===== config.mk =====
export PLATFORM = asap7
export DESIGN_NAME = sap_1_microprogram_sequencer
export DESIGN_NICKNAME = d
export VERILOG_FILES = /design/src/rtl/sap_1_pkg.sv /design/src/rtl/sap_1_presettable_counter.sv /design/src/rtl/sap_1_microprogram_sequencer.sv
export SDC_FILE = /design/constraint.sdc
export NUM_CORES = 1
export LEC_CHECK = 0
export BUFFER_PORTS_ARGS = -buffer_cell BUFx2_ASAP7_75t_R
export CORE_MARGIN = 1.5
export CORE_UTILIZATION = 50
export CORNER = WC
export CTS_BUF_LIST = BUFx8_ASAP7_75t_R
export CTS_CLUSTER_SIZE = 28
export DETAILED_ROUTE_END_ITERATION = 6
export PLACE_DENSITY_LB_ADDON = 0.05
export SLEW_MARGIN = 15
export SYNTH_ARGS = -nofsm -noshare
export SYNTH_HDL_FRONTEND = slang
export SYNTH_SLANG_ARGS = --single-unit

===== constraint.sdc =====
# times in ps, capacitances in fF
create_clock -name clk -period 820 [get_ports clk]
set_input_delay 164 -clock clk [delete_from_list [all_inputs] [get_ports clk]]
set_output_delay 164 -clock clk [all_outputs]
set_load 2 [all_outputs]

===== src/rtl/sap_1_pkg.sv =====
// SAP-1 control unit shared definitions.
// Sequencer states, T-state ring constants, ROM address defaults.
package sap_1_pkg;

  localparam int SAP_ADDR_W = 8;
  localparam logic [SAP_ADDR_W-1:0] SAP_FETCH_BASE = 8'h00;

  localparam int SAP_T_W = 6;
  localparam logic [SAP_T_W-1:0] T1 = 6'b000001;
  localparam logic [SAP_T_W-1:0] T2 = 6'b000010;
  localparam logic [SAP_T_W-1:0] T3 = 6'b000100;
  localparam logic [SAP_T_W-1:0] T4 = 6'b001000;
  localparam logic [SAP_T_W-1:0] T5 = 6'b010000;
  localparam logic [SAP_T_W-1:0] T6 = 6'b100000;

  typedef enum logic [1:0] {
    FETCH = 2'd0,
    EXEC  = 2'd1,
    HALT  = 2'd2
  } sap_1_state_t;

endpackage


===== src/rtl/sap_1_presettable_counter.sv =====
// Presettable modulo counter holding the control-ROM address.
// Async clear, enable, synchronous load beats increment.
module sap_1_presettable_counter
  import sap_1_pkg::*;
#(
  parameter int W = SAP_ADDR_W,
  parameter logic [W-1:0] RST_VAL = '0
) (
  input  logic         clk,
  input  logic         clear_n,
  input  logic         en,
  input  logic         load,
  input  logic [W-1:0] d,
  output logic [W-1:0] q
);

  // Load or wrap-around increment on enabled edges.
  always_ff @(posedge clk or negedge clear_n) begin
    if (!clear_n) begin
      q <= RST_VAL;
    end else if (en) begin
      q <= load ? d : q + W'(1);
    end
  end

endmodule


===== src/rtl/sap_1_microprogram_sequencer.sv =====
// SAP-1 control-ROM sequencer: fetch routine, mapped
// execute routine, one-hot T-state ring and HLT freeze.
module sap_1_microprogram_sequencer
  import sap_1_pkg::*;
#(
  parameter int ADDR_W = SAP_ADDR_W,
  parameter logic [ADDR_W-1:0] FETCH_BASE = SAP_FETCH_BASE,
  parameter int FETCH_LEN = 3,
  parameter int EXEC_LEN = 3
) (
  input  logic                          clk,
  input  logic                          clr_n,
  input  logic                          run,
  input  logic [ADDR_W-1:0]             map_addr,
  input  logic                          halt,
  output logic [ADDR_W-1:0]             rom_addr,
  output logic [FETCH_LEN+EXEC_LEN-1:0] t_state,
  output logic                          fetch,
  output logic                          map_load,
  output logic                          halted
);

  localparam int T_W = FETCH_LEN + EXEC_LEN;
  localparam logic [T_W-1:0] ST_T1 = {{(T_W-1){1'b0}}, 1'b1};
  localparam logic [T_W-1:0] ST_TF = ST_T1 << (FETCH_LEN - 1);
  localparam logic [T_W-1:0] ST_TX = ST_T1 << FETCH_LEN;
  localparam logic [T_W-1:0] ST_TL = ST_T1 << (T_W - 1);

  sap_1_state_t state, state_n;
  logic [T_W-1:0] t_n, t_rot;
  logic cnt_en, cnt_ld;
  logic [ADDR_W-1:0] cnt_d;

  assign t_rot = {t_state[T_W-2:0], t_state[T_W-1]};

  sap_1_presettable_counter #(
    .W       (ADDR_W),
    .RST_VAL (FETCH_BASE)
  ) u_cnt (
    .clk     (clk),
    .clear_n (clr_n),
    .en      (cnt_en),
    .load    (cnt_ld),
    .d       (cnt_d),
    .q       (rom_addr)
  );

  // State and T-state ring registers.
  always_ff @(posedge clk or negedge clr_n) begin
    if (!clr_n) begin
      state   <= FETCH;
      t_state <= ST_T1;
    end else begin
      state   <= state_n;
      t_state <= t_n;
    end
  end

  // Next state, ring advance and address counter control.
  always_comb begin
    state_n = state;
    t_n     = t_state;
    cnt_en  = 1'b0;
    cnt_ld  = 1'b0;
    cnt_d   = FETCH_BASE;
    if (run && state != HALT) begin
      if (!$onehot(t_state)) begin
        state_n = FETCH;
        t_n     = ST_T1;
        cnt_en  = 1'b1;
        cnt_ld  = 1'b1;
      end else begin
        unique case (state)
          FETCH: begin
            cnt_en = 1'b1;
            if (t_state == ST_TF) begin
              state_n = EXEC;
              t_n     = ST_TX;
              cnt_ld  = 1'b1;
              cnt_d   = map_addr;
            end else begin
              t_n = t_rot;
            end
          end
          EXEC: begin
            if (t_state == ST_TX && halt) begin
              state_n = HALT;
            end else if (t_state == ST_TL) begin
              state_n = FETCH;
              t_n     = ST_T1;
              cnt_en  = 1'b1;
              cnt_ld  = 1'b1;
            end else begin
              t_n    = t_rot;
              cnt_en = 1'b1;
            end
          end
          HALT: begin
            state_n = HALT;
          end
          default: begin
            state_n = FETCH;
            t_n     = ST_T1;
            cnt_en  = 1'b1;
            cnt_ld  = 1'b1;
          end
        endcase
      end
    end
  end

  assign fetch    = |t_state[FETCH_LEN-1:0];
  assign map_load = (state == FETCH) && (t_state == ST_TF);
  assign halted   = (state == HALT);

endmodule


==> results.txt, run 1 <==
Clock Skew: 1.89 ps
Final core utilization: 62.9%
Cell Area, Placed: 20.7 µm²
Vias after detailed routing: 1344
Net count reported at finish: 185
Core Region: 33.7 µm²
Share of final-layout standard cells stronger than drive strength 1: 34.1%
Post-CTS repair timing setup buffer count: 0
Starting Density: 53.0%
Count of unique library cells instantiated by Yosys: 35
Drt first-iter violations: 55
Peak ir drop on the vdd network: 0.624 mV
Data arrival, critical path: 756 ps
Cts bufs inserted: 3
Aggregate global-route resource usage: 5.52%
Mapped Avg Cell Area: 0.134 µm²
CTS root buffer: BUFx8
Topmost layer with routed signal wires: M5
Number of failing setup endpoints in the final timing report: 0
Row count: 21
Number of port buffers: 28
Fraction of post-synthesis cell area in the top cell type by area: 34.0%
First-pass GRT wire length: 568 µm
Type of element launching the critical path: flip-flop
Fin worst setup slack: 95.9 ps
H-tree depth: 1
Vert. Die Dim: 8.98 µm
Number of instances in the synthesized netlist: 133
Clock period minus worst slack: 724 ps
Critical path capture point type: flip-flop
Class of the worst hold path: flip-flop to flip-flop
Final sum of negative setup slack: 0 ps
Leakage power: 247 nW
Flip-flop and latch count after synthesis: 16
Count of instances resized after the clock tree is built: 0
Clock insertion delay at the later pin of the skew report: 61 ps
Post-detailed-routing wire length: 355 µm
Global route total overflow: 0
Required time of the critical path: 852 ps
Most instantiated cells after synthesis: 16 x DFFASRHQNx1, 15 x INVx1, 13 x OR3x1
Die ar.: 80.6 µm²
M2 Wirelength: 135 µm
Design Area, Final: 21.2 µm²
Placer congestion estimate: 0.499
Largest driver fanout on the critical path: 14
Area growth, synth to finish: 18.6%
Number of remaining DRC errors: 0
Number of global-route vias before repair: 1269
Synth Warn #: 1
Leading register cell type out of synthesis: DFFASRHQNx1
Number of max-slew violations in the final report: 0
Remaining max-slew budget at the tightest pin: 39.7%
Fin. Hold Viols: 0
Cell taking the most area after synthesis: DFFASRHQNx1
Worst Setup Slack post-DPL: 104 ps
RSZ-0062 raised after global routing: false
Largest cells by area after synthesis: DFFASRHQNx1 34%, OR3x1 6.4%, AND2x2 4.9%, BUFx6f 4.9%, AND3x1 4.4%
Clock tree from TritonCTS: done
M3 wire length: 169 µm
Transition time at the pin with the least slew margin: 193 ps
Pwr Density: 1390 nW/µm²
Wire length on M4: 32 µm
Die boundary width: 8.98 µm
Outcome: finished, final reports clean
Count of hold buffers inserted by post-cts repair: 0
CTS sink count: 16
Count of boundary I/O pins: 29
Share of the yosys chip area belonging to registers: 34.0%
Number of nets still failing antenna checks after routing: 0
Wire length per cell: 1.67 µm
Post-Synthesis Cell Area: 17.9 µm²
MaxCap Viol Count: 0
Post-DP HPWL: 287 µm
Final critical-path share of the clock period: 88.3%
Async S/R FF share, synth: 100%
Via-per-instance ratio: 6.34
Longest Clk Path Bufs: 2
First-pass DRT Iterations: 3
Antenna cell count: 0
Count of filler cells inserted in the layout: 191
Peak Freq: 1380 MHz
Pin count of the biggest net entering global routing: 17
Cell with the most instances after synthesis: DFFASRHQNx1
Critical path start-end classification: flip-flop to flip-flop
Reg clk slew, reported paths: 19 ps
metrics by stage:
step | cells | power [mW] | hold WS (ps)
2_1_floorplan | 148 | 0.0132 | 87.5
3_3_place_gp | 209 | 0.0144 | 94.2
3_5_place_dp | 209 | 0.0144 | 93.7
4_1_cts | 212 | 0.0296 | 94.0
5_1_grt | 212 | 0.0303 | 98.2
6_report | 212 | 0.0294 | 93.1
registers in the layout, summed over array words and instances, names as in the netlist:
register / cells
state: 2
t_state: 6
u_cnt.q: 8
final timing paths:
check / startpoint / endpoint / slack, ps / cells after the start
hold / removal: u_cnt.q[1] / u_cnt.q[1] / 93 / 1
max in group asynchronous: clr_n / t_state[0] / 647 / 1
setup / recovery: t_state[0] / u_cnt.q[3] / 96 / 8
setup reg to reg: t_state[0] / u_cnt.q[3] / 96 / 8
min in group asynchronous: clr_n / t_state[2] / 113 / 1
hold reg to reg: u_cnt.q[1] / u_cnt.q[1] / 93 / 1
layer usage:
layer  up-vias  track usage [%]
M6           0                0
M2         716             12.7
M5           0             1.73
M4          22             1.72
M1         520                -
M3          86             10.8
M7           -                0
power breakdown:
group | internal (mW) | switching [mW]
registers | 0.0123 | 0
clock network | 0.00972 | 0.00557
logic | 0.000548 | 0.00102
layout make-up:
type                       count  area (µm²)  area share (%)
multi-input combinational     89        9.77            46.1
sequential                    16        6.07            28.6
timing repair buffer          28        2.04            9.64
tap                           42        1.22            5.78
inverter                      18       0.860            4.06
tie                           16       0.700            3.30
clock buffer                   3       0.525            2.48
logic make-up after synthesis:
kind of cell             Yosys count  synth area share (%)
XOR/XNOR                           1                 0.980
flip-flops                        16                  34.0
buffers and inverters             27                  11.1
AND/OR/NAND/NOR                   53                  28.8
AO/OA/AOI/OAI                     34                  23.8
other                              1                 0.245
adder cells (fa/ha/maj)            1                  1.14
worst max-delay path, cell delays in order, from the launching register on:
cell,delay (ps)
DFFASRHQNx1,131
INVx1,53
FAx1,167
XOR2x1,69
NAND3x1,40
AO31x2,53
OA21x2,75
AND5x1,71
AO221x1,32
layout by cell type (no fill, tap or decap), drive strengths merged, types with 2 or more instances in the layout:
master and n:
BUF 31, INV 18, DFFASRHQN 16, TIEHI 16
OR3 13, AND2 10, AND3 9, AO21 9
OAI21 6, OA21 4, AND4 4, NAND2 3
OR4 3, OR2 3, NOR2 3, AOI21 3
AOI211 3, NAND3 3, AND5 2, AO221 2
AO22 2
(Power assumes the default switching activity.)
==> inputs of run 2 (changes only) <==
--- a/config.mk
+++ b/config.mk
@@ -6,8 +6,10 @@
 export NUM_CORES = 1
 export LEC_CHECK = 0
 export BUFFER_PORTS_ARGS = -buffer_cell BUFx2_ASAP7_75t_R
+export CELL_PAD_IN_SITES_DETAIL_PLACEMENT = 0
+export CELL_PAD_IN_SITES_GLOBAL_PLACEMENT = 1
 export CORE_MARGIN = 1.5
-export CORE_UTILIZATION = 50
+export CORE_UTILIZATION = 44
 export CORNER = WC
 export CTS_BUF_LIST = BUFx8_ASAP7_75t_R
 export CTS_CLUSTER_SIZE = 28
==> run 2 against run 1 <==
Register-to-register slack gained 8 ps. Total power grew 0.62%. Sequential share of layout area down 0.16 points. Largest cell class unchanged. Largest power group unchanged. Highest routed layer unchanged.
==> results.txt, run 2 (synthesized netlist as in run 1, its figures left out) <==
Most frequent cells in the layout: 28 x BUFx2, 16 x DFFASRHQNx1, 16 x TIEHIx1, 15 x INVx1, 13 x OR3x1
Number of cells traversed by the worst register-to-register path: 8 (unchanged)
Peak Freq: 1400 MHz (+1.1%)
Regs by FF count: u_cnt.q: 8 flops, t_state: 6 flops, state: 2 flops
Remaining max-slew budget at the tightest pin: 41.1% (+1.5 points)
M2 demand-to-capacity share in global routing: 13.0% (+0.36 points)
Transition time at the pin with the least slew margin: 188 ps (-4.79 ps)
Required time of the critical path: 853 ps (about the same)
Largest driver fanout on the critical path: 14 (unchanged)
Clock insertion delay at the later pin of the skew report: 61 ps (about the same)
Wire length per cell: 1.76 µm (+5.3%)
Crit path cell chain: INVx1 > FAx1 > XOR2x1 > NAND3x1 > AO31x2 > OA21x2 > AND5x1 > AO221x1
Class of the worst hold path: flip-flop to flip-flop
Cts bufs inserted: 3 (unchanged)
Row count: 23 (+9.5%)
Drt first-iter violations: 29 (-47%)
Vert. Die Dim: 9.37 µm (+4.4%)
Vias after detailed routing: 1385 (+3.1%)
Design Area, Final: 21.3 µm² (+0.55%)
Fin. Hold Viols: 0 (unchanged)
Power, Total: 29.6 µW (+0.62%)
Die ar.: 87.8 µm² (+9.0%)
Count of boundary I/O pins: 29 (unchanged)
Aggregate global-route resource usage: 5.39% (-0.13 points)
Flip-flop count of the largest register after layout: 8 (unchanged)
Pwr Density: 1390 nW/µm² (about the same)
Outcome: finished, final reports clean
Top register by number of flip-flops: u_cnt.q
Global route total overflow: 0 (unchanged)
First-pass DRT Iterations: 3 (unchanged)
Most common cell after layout, fill and taps aside: BUFx2
Beginning of the worst register-to-register path: t_state[1]
Number of max-slew violations in the final report: 0 (unchanged)
MaxCap Viol Count: 0 (unchanged)
Reg2reg end: u_cnt.q[3]
Depth of the worst hold-timing path: 1 (unchanged)
Worst Hold End: u_cnt.q[1]
Data arrival, critical path: 749 ps (-7 ps)
Clock period minus worst slack: 716 ps (-7.90 ps)
Leakage power: 247 nW (unchanged)
Reg clk slew, reported paths: 20 ps (about the same)
Number of global-route vias before repair: 1210 (-4.6%)
Longest Clk Path Bufs: 2 (unchanged)
Share of final-layout standard cells stronger than drive strength 1: 34.1% (unchanged)
Clock Skew: 1.88 ps (-0.0135 ps)
Final sum of negative setup slack: 0 ps (unchanged)
Number of port buffers: 28 (unchanged)
Worst path slowest cell: FAx1
M4 usage in global routing: 1.96% (+0.24 points)
Count of hold buffers inserted by post-cts repair: 0 (unchanged)
Die boundary width: 9.37 µm (+4.4%)
Peak ir drop on the vdd network: 0.652 mV (+4.4%)
First-pass GRT wire length: 609 µm (+7.2%)
Final critical-path share of the clock period: 87.3% (-0.96 points)
RSZ-0062 raised after global routing: false
Worst-case register-to-register setup slack: 104 ps (+8 ps)
Post-detailed-routing wire length: 381 µm (+7.3%)
Count of instances resized after the clock tree is built: 0 (unchanged)
M3 demand-to-capacity share in global routing: 9.84% (-0.97 points)
Net count reported at finish: 185 (unchanged)
Number of remaining DRC errors: 0 (unchanged)
Routing layer with the top usage in global route: M2
Type of element launching the critical path: flip-flop
Number of failing setup endpoints in the final timing report: 0 (unchanged)
CTS sink count: 16 (unchanged)
Post-CTS repair timing setup buffer count: 0 (unchanged)
Slowest Stage Delay on Critical Path: 163 ps (-3 ps)
Number of nets still failing antenna checks after routing: 0 (unchanged)
Critical path capture point type: flip-flop
Area growth, synth to finish: 19.3%
Clock tree from TritonCTS: done
Antenna cell count: 0 (unchanged)
H-tree depth: 1 (unchanged)
Critical path start-end classification: flip-flop to flip-flop
CTS root buffer: BUFx8
Core Region: 39.2 µm² (+16%)
Post-DP HPWL: 296 µm (+3.3%)
Pin count of the biggest net entering global routing: 17 (unchanged)
Via-per-instance ratio: 6.41 (+1.1%)
Starting Density: 45.5% (-7.5 points)
Hold_sp: u_cnt.q[1]
Cell Area, Placed: 20.8 µm² (+0.56%)
Placer congestion estimate: 0.491 (-1.6%)
## run 2: cell counts in the layout (fill, tap and decap cells not counted)
No cell type changed its count.
## run 2: power by group
| part | internal, mW | leakage, nW | switching, mW |
|---|---|---|---|
| logic | 0.000548 | 199 | 0.00103 |
| clock network | 0.00972 | 9.90 | 0.00574 |
| registers | 0.0123 | 37.8 | 0 |
## run 2: metal layers
metal	share of wire (%)	routed length [µm]
M2	41	156
M3	46	177
M4	8.9	34
M5	3.1	12
M6	0	0
M7	0	0
## run 2: how the worst max path moves through the flow
stage                       endpoint        from  slack [ps]
after floorplan           u_cnt.q[7]  t_state[0]         161
after global placement    u_cnt.q[3]  t_state[1]         120
after detailed placement  u_cnt.q[3]  t_state[1]         107
after CTS                 u_cnt.q[3]  t_state[1]         107
after global routing      u_cnt.q[3]  t_state[1]          78
final                     u_cnt.q[3]  t_state[1]         104
## run 2: final cells by class
cell class | count | area, µm²
clock buffers | 3 | 0.525
multi-input cells | 89 | 9.77
inverters | 18 | 0.860
repair buffers | 28 | 2.04
well taps | 46 | 1.34
tie cells | 16 | 0.700
fillers | 210 | 17.9
flip-flops and latches | 16 | 6.07
## run 2: metrics by stage
step / setup WS, ps / util (%) / hold WS (ps) / instances
2_1_floorplan: 161 / - / 87.5 / 148
3_3_place_gp: 120 / 53.0 / 93.9 / 213
3_5_place_dp: 107 / 53.0 / 95.8 / 213
4_1_cts: 107 / 54.3 / 96.6 / 216
5_1_grt: 78.1 / 54.3 / 99.8 / 216
6_report: 104 / 54.3 / 96.0 / 216
## run 2: critical path, delay by kind of cell, from the launching register on
| kind | cells | cell delay, ps |
|---|---|---|
| fa+ha+maj | 1 | 163 |
| buf+inv | 1 | 50 |
| simple gates | 2 | 111 |
| xor+xnor | 1 | 68 |
| compound gates | 3 | 158 |
| flops | 1 | 135 |
